[src/rtl/stopwatch_ctrl.sv]
// Stopwatch controller: button sync/debounce, BCD mm:ss.mmm counter,
// lap freeze, saturation. Ports: clk, rst, tick_1k, tick_db, btn_*,
// time_bcd, state, ovf.
module stopwatch_ctrl #(
  parameter int DB_SAMPLES = 3
) (
  input  logic        clk,
  input  logic        rst,
  input  logic        tick_1k,
  input  logic        tick_db,
  input  logic        btn_start,
  input  logic        btn_lap,
  input  logic        btn_clr,
  output logic [27:0] time_bcd,
  output logic [1:0]  state,
  output logic        ovf
);

  typedef enum logic [1:0] {
    S_IDLE  = 2'd0,
    S_RUN   = 2'd1,
    S_LAP   = 2'd2,
    S_PAUSE = 2'd3
  } state_t;

  localparam logic [27:0] LIVE_MAX = 28'h5959999;

  state_t      st_q;
  logic [27:0] live_q;
  logic [27:0] frozen_q;
  logic [2:0]  raw;
  logic [2:0]  s1_q;
  logic [2:0]  s2_q;
  logic [2:0]  lvl_q;
  logic [2:0]  press_q;
  logic [DB_SAMPLES-1:0] hist_q [3];
  logic [DB_SAMPLES-1:0] hist_n [3];
  logic tick_en;
  logic sat;
  logic p_start;
  logic p_lap;
  logic p_clr;

  assign raw     = {btn_clr, btn_lap, btn_start};
  assign p_start = press_q[0];
  assign p_lap   = press_q[1];
  assign p_clr   = press_q[2];
  assign tick_en = tick_1k & ((st_q == S_RUN) | (st_q == S_LAP));
  assign sat     = tick_en & (live_q == LIVE_MAX);
  assign state   = st_q;

  // Sample history including the sample taken this strobe.
  always_comb begin
    for (int i = 0; i < 3; i++) begin
      hist_n[i] = {hist_q[i][DB_SAMPLES-2:0], s2_q[i]};
    end
  end

  always_ff @(posedge clk or posedge rst) begin
    if (rst) begin
      s1_q    <= '0;
      s2_q    <= '0;
      lvl_q   <= '0;
      press_q <= '0;
      for (int i = 0; i < 3; i++) begin
        hist_q[i] <= '0;
      end
    end else begin
      s1_q    <= raw;
      s2_q    <= s1_q;
      press_q <= '0;
      if (tick_db) begin
        for (int i = 0; i < 3; i++) begin
          hist_q[i] <= hist_n[i];
          if ((&hist_n[i]) && !lvl_q[i]) begin
            lvl_q[i]   <= 1'b1;
            press_q[i] <= 1'b1;
          end else if (!(|hist_n[i]) && lvl_q[i]) begin
            lvl_q[i] <= 1'b0;
          end
        end
      end
    end
  end

  // BCD +1 ms; min_t never wraps because MAX saturates first.
  function automatic logic [27:0] bcd_inc(input logic [27:0] v);
    logic [27:0] r;
    logic [3:0]  lim;
    logic        c;
    r = v;
    c = 1'b1;
    for (int d = 0; d < 7; d++) begin
      lim = ((d == 4) || (d == 6)) ? 4'd5 : 4'd9;
      if (c) begin
        if (r[d*4 +: 4] == lim) begin
          r[d*4 +: 4] = 4'd0;
        end else begin
          r[d*4 +: 4] = r[d*4 +: 4] + 4'd1;
          c = 1'b0;
        end
      end
    end
    return r;
  endfunction

  always_ff @(posedge clk or posedge rst) begin
    if (rst) begin
      st_q     <= S_IDLE;
      live_q   <= '0;
      frozen_q <= '0;
      time_bcd <= '0;
      ovf      <= 1'b0;
    end else begin
      time_bcd <= (st_q == S_LAP) ? frozen_q : live_q;
      if (tick_en) begin
        if (sat) ovf <= 1'b1;
        else     live_q <= bcd_inc(live_q);
      end
      // Priority clr > start > lap among presses valid here.
      unique case (st_q)
        S_IDLE: begin
          if (p_start) st_q <= S_RUN;
        end
        S_RUN: begin
          if (p_start) begin
            st_q <= S_PAUSE;
          end else if (p_lap) begin
            st_q     <= S_LAP;
            frozen_q <= live_q;
          end
        end
        S_LAP: begin
          if (p_start)    st_q <= S_PAUSE;
          else if (p_lap) st_q <= S_RUN;
        end
        S_PAUSE: begin
          if (p_clr) begin
            st_q     <= S_IDLE;
            live_q   <= '0;
            frozen_q <= '0;
            ovf      <= 1'b0;
          end else if (p_start) begin
            st_q <= S_RUN;
          end
        end
        default: st_q <= S_IDLE;
      endcase
      // Saturation overrides any press this cycle.
      if (sat) st_q <= S_PAUSE;
    end
  end

endmodule

[config.mk]
export PLATFORM = ihp-sg13g2
export DESIGN_NAME = stopwatch_ctrl
export DESIGN_NICKNAME = d
export VERILOG_FILES = /design/src/rtl/stopwatch_ctrl.sv
export SDC_FILE = /design/constraint.sdc
export NUM_CORES = 1
export LEC_CHECK = 0
export ABC_CLOCK_PERIOD_IN_PS = 3000
export BUFFER_PORTS_ARGS = -buffer_cell sg13g2_buf_2
export CAP_MARGIN = 20
export CORE_UTILIZATION = 55
export DETAILED_ROUTE_END_ITERATION = 10
export PLACE_DENSITY = 0.75
export SYNTH_ARGS = -nofsm -noshare
export SYNTH_HDL_FRONTEND = slang
export SYNTH_SLANG_ARGS = --single-unit
[constraint.sdc]
create_clock -name clk -period 3 [get_ports clk]
set_clock_uncertainty 0.05 [all_clocks]
set_input_delay 0.3 -clock clk [delete_from_list [all_inputs] [get_ports clk]]
set_output_delay 0.3 -clock clk [all_outputs]
set_load 0.01 [all_outputs]
# Yosys cells after proc, flatten, opt, wreduce, memory -nomap -nowiden
# Cells that the tools add are included.
[word_totals]
regBits = 105
in_bits = 7
output_inout_bits = 31
wordCells = 135
[op_classes]
add_sub_neg = 7
n_eq_ne = 16
muxes = 67
bitwise_logic = 3
n_reduce_logical = 28
[ops]
columns = ["op", "n"]
rows = [
  ["$mux W28", 8],
  ["$pmux W28 S2", 1],
  ["$mux W4", 13],
  ["$mux W1", 36],
  ["$add A4 B1 Y4 const B", 7],
  ["$eq A28 B27 Y1 const B", 1],
  ["$eq A4 B4 Y1 const B", 5],
  ["$mux W2", 7],
  ["$reduce_and A3 Y1", 3],
  ["$reduce_or A3 Y1", 3],
  ["$eq A4 B3 Y1 const B", 2],
  ["$ne A4 B4 Y1 const B", 2],
  ["$pmux W2 S4", 1],
  ["$reduce_and A2 Y1", 4],
  ["$reduce_bool A2 Y1", 4],
  ["$logic_and A1 B1 Y1", 6],
  ["$logic_not A1 Y1", 6],
  ["$ne A2 B2 Y1 const B", 3],
  ["$eq A2 B2 Y1 const B", 2],
  ["$reduce_and A4 Y1", 1],
  ["$mux W3", 1],
  ["$and A1 B1 Y1", 2],
  ["$eq A2 B1 Y1 const B", 1],
  ["$logic_not A2 Y1", 1],
  ["$or A1 B1 Y1", 1],
]

# Depth between registers and ports, before layout
# Gate-level depths: netlist (run 1).
[logic_depth]
ltp_word = 26
ltp_mapped = 7
mapped_depth_nobuf = 5

# Least setup slack after synthesis (run 1)
# Ideal clock, no wire load.
[synth_timing]
path_type = "input port to flip-flop"
start = "input port tick_1k"
end = "register live_q[23]"
setup_ps = 139
arrival_ps = 1082
slack_ps = 1729
path_stages = 5
path_buffers = 0
path_cell_list = "nand2_1 > nor4_1 > and4_1 > mux2_1 > nor4_1"
[synth_via]
elab_chain_cells = 6
[synth_rtl]
columns = ["element", "line", "rtl"]
rows = [
  ["start, declared", "9", "input logic tick_1k,"],
  ["$and A1 B1 Y1 (*)", "48", "assign tick_en = tick_1k & ((st_q == S_RUN) | (st_q == S_LAP));"],
  ["$and A1 B1 Y1", "49", "assign sat = tick_en & (live_q == LIVE_MAX);"],
  ["$mux W28", "117", "if (sat) ovf <= 1'b1;"],
  ["$mux W28 (*)", "116", "if (tick_en) begin"],
  ["$mux W28", "138", "if (p_clr) begin"],
  ["$mux W28 (*)", "121", "unique case (st_q)"],
  ["end signal, assigned", "118", "else live_q <= bcd_inc(live_q);"],
  ["end, declared", "29", "logic [27:0] live_q;"],
]
# Every way passes the cells marked *; elsewhere a longest branch is shown, timed or not.
# A chain may end at the register's enable or synchronous reset.

# Worst setup path after layout (run 1)
[layout_timing]
start = "register st_q[0] (netlist: state[0])"
end = "register frozen_q[18]"
[layout_via]
elab_chain_cells = 3
elab_cells_between_ends = 8
[layout_rtl]
columns = ["element", "line", "rtl"]
rows = [
  ["start, declared", "28", "state_t st_q;"],
  ["start signal, assigned", "109", "st_q <= S_IDLE;"],
  ["start signal, assigned", "123", "if (p_start) st_q <= S_RUN;"],
  ["start signal, assigned", "127", "st_q <= S_PAUSE;"],
  ["$eq A2 B2 Y1 / $eq A2 B1 Y1 (equally long branches)", "121", ""],
  ["$ne A2 B2 Y1 (no source line) / $reduce_bool A2 Y1 (equally long branches)", "--", ""],
  ["$reduce_and A4 Y1 (no source line)", "--", ""],
  ["end signal, assigned", "130", "frozen_q <= live_q;"],
  ["end, declared", "30", "logic [27:0] frozen_q;"],
]
# Several ways; a longest one is shown, not always the timed one.

==> flow_summary.ini, run 1 <==
[global_routing]
via_count_of_the_first_global_routing_pass = 3508
grt_first_pass_wirelength_um = 22600
grt_usage_pct = 7.52
initial_antenna_violation_count = 0
grt_max_degree = 17
grt_overflow = 0

[timing]
max_freq_ghz = 0.610
finalCriticalPeriod_ns = 1.64
timing.final.hold_violations = 0
worst_slew_pin_slew_ns = 0.384
final.setup.tns_ns = 0
final.setup.worst_slack_ns = 1.36
post-route-period-util_pct = 54.7
unrepaired_setup_endpoints_after_global_routing = false
setup_violations = 0
slew_headroom_pct = 84.7
timing.final.max_slew_violations = 0
drv_fanout = 1
fin_hold_ws_ns = 0.0853

[cells_and_area]
area_growth_syn_to_layout_pct = 11.2
final_cells = 520
share_of_layout_cells_above_drive_strength_1_pct = 11.7
num_antenna_cells = 0
fin_area_mm2 = 0.00937
design.final.nets = 522

[detailed_routing]
drc = 0
num_vias = 3338
drt-initial-drc-count = 133
post_route_ant_nets = 0
detail_route.wirelength_um = 13300
detailedRoute.firstPassIterationCount = 4
route.detailed.wl_per_inst_um = 25.6
viasPerCell = 6.42

[placed_design]
dp.cells = 493
post_dp_cell_area_mm2 = 0.00889
finalWeightedCongestion = 0.469
place_worst_setup_slack_ns = 1.34
io_port_bufs = 37
dp.final_hpwl_um = 9910

[synthesis]
synth.lib_cells_used.distinct = 33
synth_nets = 438
synth.ff_latch_count = 105
synthCells = 431
synth_seq_area_share_pct = 61.1
syn_area_mm2 = 0.00843
synth_warnings = 1
post_synth.cell_area_avg_um2 = 19.6

[floorplanning]
die_h_um = 159
core_area_mm2 = 0.0149
die_w_um = 159
die_area_mm2 = 0.0252
rows = 32
floorplan.initialDensity_pct = 56.5
top_level_ports = 38
tap-cell-count = 0

[status]
outcome = complete, but fails checks
failed_checks = max-fanout violations

[setup_path]
timing.critical_path.to_type = flip-flop
timing.setup.critical_path_class = reg -> reg
critPathRequiredTime_ns = 3.17
cp_max_fo = 8
timing.critical_path.from_type = flip-flop
worst-endpoint-arrival_ns = 1.81

[power]
maximum_vdd_drop_mv = 4.80
leakagePower_uw = 0.396
power.density_mw_per_mm2 = 363

[clock_tree]
cts_tree = built
postCtsResizedCells = 0
path_clk_slew_ns = 0.04
tritoncts_num_sinks = 105
h_tree_levels = 4
cts_root_buffer = buf_4
cts_setup_buffers = 0
clk-insertion-delay-late_ns = 0.34
cts_buffers = 17
ctsLongestPathBuffers = 2
cts-hold-fix-buffers = 3

[hold_path]
timing.hold.worst.class = in -> reg

[run]
max_cap_violations = 0
cell type report:
class	instances	area [um2]
Inverter	41	223
Sequential cell	105	5140
Clock buffer	17	392
Multi-Input combinational cell	266	2870
Clock inverter	7	38.1
Timing Repair Buffer	84	704
Fill cell	742	5550
cells by family (layout without fill, tap and decap cells):
kind of cell / after synthesis / in the layout / synth area share, %
flops: 105 / 105 / 61.1
simple gates: 141 / 141 / 16.2
mux: 28 / 28 / 6.03
xor+xnor: 10 / 10 / 1.72
compound gates: 87 / 87 / 10.1
buf+inv: 60 / 149 / 4.91
sequential cells by signal, indices dropped and copies added, names as in the netlist:
name / cells
frozen_q: 28
hist_n: 6
live_q: 28
lvl_q: 3
ovf: 1
press_q: 3
s1_q: 3
s2_q: 3
state: 2
time_bcd: 28
stage by stage:
step           util, %  power [uW]
2_1_floorplan        -        2540
3_3_place_gp      59.6        2660
3_5_place_dp      59.6        2680
4_1_cts           62.8        3420
5_1_grt           62.8        3530
6_report          62.8        3400
power breakdown:
part,internal (uW),switching (uW)
combinational,218,247
sequential,2110,87.1
clock,409,326
cells in the mapped netlist (all sizes together):
cell type    n  share of area [%]
a21o         1               0.15
a21oi       22                2.4
a22oi       33                4.2
and2         6               0.65
and3         3               0.45
and4         7                1.2
buf         19                2.3
dfrbpq     105                 61
inv         41                2.6
mux2        28                6.0
nand2       29                2.5
nand2b      15                1.7
nand3       13                1.4
nand3b       2               0.30
nand4       10                1.3
nor2        17                1.5
nor2b       17                1.8
nor3         6               0.73
nor4         8                1.4
o21ai       31                3.3
or2          2               0.22
or3          4               0.60
or4          2               0.34
xnor2        3               0.52
xor2         7                1.2
worst paths after layout:
| kind | from | cells past startpoint | slack [ns] | to |
|---|---|---|---|---|
| max reg2reg | state[0] | 9 | 1.36 | frozen_q[18] |
| min reg2reg | s1_q[0] | 0 | 0.15 | s2_q[0] |
| max in group asynchronous | rst | 5 | 1.94 | live_q[22] |
| max | state[0] | 9 | 1.36 | frozen_q[18] |
| min in group asynchronous | rst | 3 | 0.39 | live_q[15] |
| min | tick_db | 2 | 0.09 | hist_n[2] |
worst max-delay path, stage by stage (launching register included):
cell and delay (ns):
dfrbpq_1 0.19, buf_1 0.12, and2_1 0.13, and2_1 0.14, nor2_1 0.17, buf_1 0.21
buf_1 0.18, buf_1 0.19, a22oi_1 0.10, inv_1 0.04
cells in the final DEF, fill, tap and decap left out:
| master | synthesis | final |
|---|---|---|
| a21o_1 | 1 | 1 |
| a21oi_1 | 22 | 22 |
| a22oi_1 | 33 | 33 |
| and2_1 | 6 | 6 |
| and3_1 | 3 | 3 |
| and4_1 | 7 | 7 |
| buf_1 | 12 | 44 |
| buf_2 | 3 | 37 |
| buf_4 | 2 | 1 |
| buf_8 | 2 | 16 |
| dfrbpq_1 | 105 | 105 |
| dlygate4sd3_1 | 0 | 3 |
| inv_1 | 41 | 48 |
| mux2_1 | 28 | 28 |
| nand2_1 | 28 | 28 |
| nand2_2 | 1 | 1 |
| nand2b_1 | 14 | 14 |
| nand2b_2 | 1 | 1 |
| nand3_1 | 13 | 13 |
| nand3b_1 | 2 | 2 |
| nand4_1 | 10 | 10 |
| nor2_1 | 16 | 16 |
| nor2_2 | 1 | 1 |
| nor2b_1 | 17 | 17 |
| nor3_1 | 5 | 5 |
| nor3_2 | 1 | 1 |
| nor4_1 | 5 | 5 |
| nor4_2 | 3 | 3 |
| o21ai_1 | 31 | 31 |
| or2_1 | 2 | 2 |
| or3_1 | 4 | 4 |
| or4_1 | 2 | 2 |
| xnor2_1 | 3 | 3 |
| xor2_1 | 7 | 7 |
routing by layer:
metal | wire length, um | vias to the layer above | track usage (%)
Metal2 | 7540 | 1509 | 20.2
Metal1 | - | 1758 | -
Metal3 | 5320 | 71 | 10.8
Metal5 | 0 | - | 0
Metal4 | 465 | 0 | 0.250
No activity file was read; power rests on OpenSTA's default activity.
==> run 2, diff against run 1 <==
==> config.mk (replaced) <==
export PLATFORM = ihp-sg13g2
export DESIGN_NAME = stopwatch_ctrl
export DESIGN_NICKNAME = d
export VERILOG_FILES = /design/src/rtl/stopwatch_ctrl.sv
export SDC_FILE = /design/constraint.sdc
export NUM_CORES = 1
export LEC_CHECK = 0
export ABC_CLOCK_PERIOD_IN_PS = 1450
export BUFFER_PORTS_ARGS = -buffer_cell sg13g2_buf_2
export CAP_MARGIN = 20
export CORE_UTILIZATION = 53
export DETAILED_ROUTE_END_ITERATION = 10
export PLACE_DENSITY = 0.76
export SYNTH_ARGS = -nofsm -noshare
export SYNTH_HDL_FRONTEND = slang
export SYNTH_SLANG_ARGS = --single-unit
==> constraint.sdc (replaced) <==
create_clock -name clk -period 1.45 [get_ports clk]
set_clock_uncertainty 0.05 [all_clocks]
set_input_delay 0.145 -clock clk [delete_from_list [all_inputs] [get_ports clk]]
set_output_delay 0.145 -clock clk [all_outputs]
set_load 0.01 [all_outputs]
==> flow_summary.ini, run 2 (same netlist as run 1, synthesis figures left out) <==
[clock_tree]
cts_root_buffer = buf_4
cts_tree = built
cts_buffers = 17
path_clk_slew_ns = 0.04
tritoncts_num_sinks = 105
h_tree_levels = 4
clk-insertion-delay-late_ns = 0.34
ctsLongestPathBuffers = 2

[floorplanning]
top_level_ports = 38
die_w_um = 161
rows = 32
die_area_mm2 = 0.0260
floorplan.initialDensity_pct = 55.4
tap-cell-count = 0
core_area_mm2 = 0.0152
die_h_um = 161

[cells_and_area]
share_of_layout_cells_above_drive_strength_1_pct = 13.9
fin_area_mm2 = 0.00977
utilization_pct = 64.2
layout.cells.most_common_list = dfrbpq_1 (105), buf_1 (70), inv_1 (47), buf_2 (47), a22oi_1 (33)
design.final.nets = 563
num_antenna_cells = 0
commonest_non_fill_non_tap_cell_in_the_layout = dfrbpq_1
area_growth_syn_to_layout_pct = 15.9
top_regs = frozen_q (28), live_q (28), time_bcd (28)

[detailed_routing]
viasPerCell = 6.20
route.detailed.wl_per_inst_um = 24.3
num_vias = 3481
detail_route.wirelength_um = 13600
post_route_ant_nets = 0
drc = 0
drt-initial-drc-count = 216
detailedRoute.firstPassIterationCount = 4

[setup_path]
crit-reg2reg-launch = live_q[3]
timing.critical_path.to_type = flip-flop
worst-endpoint-arrival_ns = 1.52
depth_of_the_worst_register_to_register_path = 7
timing.rr.end = live_q[19]
cp_max_fo = 6
critPathRequiredTime_ns = 1.61
r2r_slack_ns = 0.09
timing.critical_path.from_type = flip-flop
timing.setup.critical_path_class = reg -> reg

[power]
intPower_uw = 5790
p_comb_share_pct = 16.4
power.density_mw_per_mm2 = 737
power.share.clock_pct = 21.2
leakagePower_uw = 0.397
maximum_vdd_drop_mv = 9.42
switching_share_pct = 19.6
power_switching_uw = 1410
sequentialPowerShare_pct = 62.4

[run]
max_cap_violations = 0

[timing]
drv_fanout = 1
max_freq_ghz = 0.735
slew_headroom_pct = 90.5
timing.final.max_slew_violations = 0
timing.final.hold_violations = 0
finalCriticalPeriod_ns = 1.36
setup_violations = 0
post-route-period-util_pct = 93.8
worst_slew_pin_slew_ns = 0.238
final.setup.tns_ns = 0

[hold_path]
hold_path_end = live_q[0]
timing.hold.worst.class = in -> reg
hold_start = tick_1k
whs_path_depth = 4

[placed_design]
post_dp_cell_area_mm2 = 0.00921
finalWeightedCongestion = 0.466
dp.final_hpwl_um = 10100
io_port_bufs = 37

[status]
outcome = complete, but fails checks
failed_checks = max-fanout violations

[global_routing]
initial_antenna_violation_count = 0
grt_overflow = 0
via_count_of_the_first_global_routing_pass = 3514
grt_usage_pct = 7.29
grt_max_degree = 17
grt_first_pass_wirelength_um = 22200
-- run 2: how the worst max path moves through the flow --
stage                           from          end  slack, ns  cells after the start
after detailed placement     tick_1k   live_q[19]       0.09                      6
after CTS                  live_q[8]   live_q[19]       0.08                      5
after global placement       tick_1k    live_q[8]       0.13                      7
after global routing      live_q[11]   live_q[23]     -0.005                      6
final                      live_q[3]   live_q[19]       0.09                      7
after floorplan                  rst  frozen_q[0]       0.13                      1
-- run 2: routing by layer --
layer	GRT usage, %	wire [um]	share of wire [%]	vias to the layer above
Metal3	10.5	5400	40	86
Metal5	0	15	0.11	-
Metal1	-	-	-	1839
Metal4	0	398	2.9	2
Metal2	19.8	7800	57	1554
-- run 2: repair_timing --
action | CTS | global route
setup buffers | 0 | 5
hold endpoints to repair | 4 | 0
hold buffers | 4 | 0
endpoints found under the setup margin | 0 | 24
resized for setup | 0 | 3
-- run 2: power groups by stage --
stage,registers [uW],logic (uW),clock network [uW]
floorplan,4580,657,0
global placement,4520,1090,0
detailed placement,4530,1130,0
CTS,4490,1140,1560
global route,4520,1300,1660
finish,4490,1180,1520
-- run 2: cell type report --
class / instances / area, um2
Clock buffer: 17 / 392
Fill cell: 728 / 5440
Sequential cell: 105 / 5140
Multi-Input combinational cell: 266 / 2880
Timing Repair Buffer: 125 / 1090
Inverter: 41 / 225
Clock inverter: 7 / 38.1
-- run 2: stage by stage --
step	total power, uW	setup WS, ns	hold slack, ns	std cells
CTS	7180	0.0804	0.00508	556
floorplan	5240	0.128	0.127	431
global placement	5610	0.131	0.135	528
detailed placement	5660	0.0925	0.137	528
finish	7200	0.0894	0.0412	561
global route	7470	-0.00540	0.0321	561
-- run 2: critical path: stages (launching register included) --
cell and delay [ns]:
dfrbpq_1 0.24, nand2b_2 0.12, nor4_2 0.19, buf_1 0.13, nand4_1 0.11, buf_2 0.13, or3_1 0.16, a21oi_1 0.09
==> run 3, diff against run 2 <==
--- a/config.mk
+++ b/config.mk
@@ -10,7 +10,9 @@
 export CAP_MARGIN = 20
 export CORE_UTILIZATION = 53
 export DETAILED_ROUTE_END_ITERATION = 10
-export PLACE_DENSITY = 0.76
+export PLACE_DENSITY = 0.75
+export RECOVER_POWER = 100
+export SKIP_CTS_REPAIR_TIMING = 1
 export SYNTH_ARGS = -nofsm -noshare
 export SYNTH_HDL_FRONTEND = slang
 export SYNTH_SLANG_ARGS = --single-unit
==> flow_summary.ini, run 3 (same netlist as run 1, synthesis figures left out) <==
[status]
outcome = complete, but fails checks
failed_checks = max-fanout violations

[cells_and_area]
share_of_layout_cells_above_drive_strength_1_pct = 6.95
area_growth_syn_to_layout_pct = 14.7
fin_area_mm2 = 0.00966
num_antenna_cells = 0
commonest_non_fill_non_tap_cell_in_the_layout = buf_1
top_regs = frozen_q (28), live_q (28), time_bcd (28)
final_cells = 561
fillerInstances = 741
area_used_by_multi_input_combinational_logic_mm2 = 0.00289
combined_flip_flop_and_latch_cell_area_mm2 = 0.00514
design.final.nets = 563
layout.cells.most_common_list = buf_1 (109), dfrbpq_1 (105), inv_1 (48), a22oi_1 (33), o21ai_1 (31)

[floorplanning]
core_area_mm2 = 0.0152
tap-cell-count = 0
die_h_um = 161
top_level_ports = 38
rows = 32
floorplan.initialDensity_pct = 55.4
die_w_um = 161
die_area_mm2 = 0.0260

[setup_path]
timing.setup.critical_path_class = reg -> reg
critPathRequiredTime_ns = 1.61
timing.critical_path.from_type = flip-flop
cp_max_fo = 4
crit-reg2reg-launch = live_q[11]
critPathLaunch = live_q[11]
depth_of_the_worst_register_to_register_path = 6
worst-endpoint-arrival_ns = 1.52
timing.critical_path.to_type = flip-flop

[timing]
timing.final.max_slew_violations = 0
worst_slew_pin_slew_ns = 0.224
slew_headroom_pct = 91.1
drv_fanout = 1
finalCriticalPeriod_ns = 1.36
post-route-period-util_pct = 93.7
final.setup.worst_slack_ns = 0.0907
timing.final.hold_violations = 0
max_freq_ghz = 0.736
setup_violations = 0
fin_hold_ws_ns = 0.146

[global_routing]
grt_first_pass_wirelength_um = 21700
grt_max_degree = 17
gr-max-usage-layer = Metal2
via_count_of_the_first_global_routing_pass = 3505
globalRoutemetal4Util_pct = 0.383
global_route.usage.metal2_pct = 18.6
grt_overflow = 0
metal3_usage_pct = 10.7
initial_antenna_violation_count = 0
grt_usage_pct = 7.18

[power]
power.share.clock_pct = 21.4
maximum_vdd_drop_mv = 16.7
switching_share_pct = 19.5
power_switching_uw = 1390
intPower_uw = 5710
fin_total_pwr_uw = 7090
p_comb_share_pct = 15.4
sequentialPowerShare_pct = 63.2
leakagePower_uw = 0.401
power.density_mw_per_mm2 = 734

[detailed_routing]
detailedRoute.firstPassIterationCount = 4
viasPerCell = 6.27
detail_route.wirelength_um = 13200
route.detailed.wl_per_inst_um = 23.5
dr_wl_metal4_um = 423
drc = 0
detailroute.wirelength.metal3_um = 5450
num_vias = 3517
post_route_ant_nets = 0
drt-initial-drc-count = 205
detail_route.wirelength.metal2_um = 7280

[clock_tree]
h_tree_levels = 4
ctsLongestPathBuffers = 2
path_clk_slew_ns = 0.04
cts_tree = built
tritoncts_num_sinks = 105
cts_buffers = 17
cts_root_buffer = buf_4
clk-insertion-delay-late_ns = 0.34

[placed_design]
dp.final_hpwl_um = 9940
io_port_bufs = 37
finalWeightedCongestion = 0.469
dp.cells = 529
place_worst_setup_slack_ns = 0.0587
post_dp_cell_area_mm2 = 0.00916

[run]
max_cap_violations = 0

[hold_path]
whs_path_depth = 0
timing.hold.worst.class = reg -> reg
hold_start = s1_q[2]
[run 3: power by group through the flow]
stage,sequential (uW),combinational (uW),clock [uW]
finish,4480,1090,1520
global route,4510,1200,1660
detailed placement,4530,1080,0
floorplan,4580,657,0
global placement,4520,1060,0
CTS,4480,1090,1560
[run 3: path summary, 6_finish.rpt]
check	slack, ns	end
worst max-delay path	0.09	live_q[23]
worst min-delay path	0.15	s2_q[2]
worst max register to register	0.09	live_q[23]
worst min register to register	0.15	s2_q[2]
max in group asynchronous	0.73	live_q[17]
min in group asynchronous	0.22	frozen_q[12]
[run 3: critical path, cell delays in order (launching register included)]
cell and delay [ns]:
dfrbpq_1 0.22, nand2b_1 0.11, buf_1 0.13, nor4_1 0.18, and4_1 0.22, mux2_1 0.18, nor4_1 0.13
[run 3: metrics by stage]
| stage | TNS [ns] | utilization, % |
|---|---|---|
| after floorplan | 0 | - |
| after global placement | 0 | 60.2 |
| after detailed placement | 0 | 60.2 |
| after CTS | 0 | 63.1 |
| after global routing | -0.0382 | 63.5 |
| final | 0 | 63.5 |
[run 3: area by class of cell]
cell class                      instances  area share [%]
Clock inverter                          7           0.394
Clock buffer                           17            4.06
Multi-Input combinational cell        266            29.9
Timing Repair Buffer                  125            10.1
Inverter                               41            2.31
Sequential cell                       105            53.2
[run 3: routing by layer]
layer	up-vias	part of all wire, %
Metal5	-	0
Metal4	0	3.2
Metal3	71	41
Metal2	1607	55
Metal1	1839	-
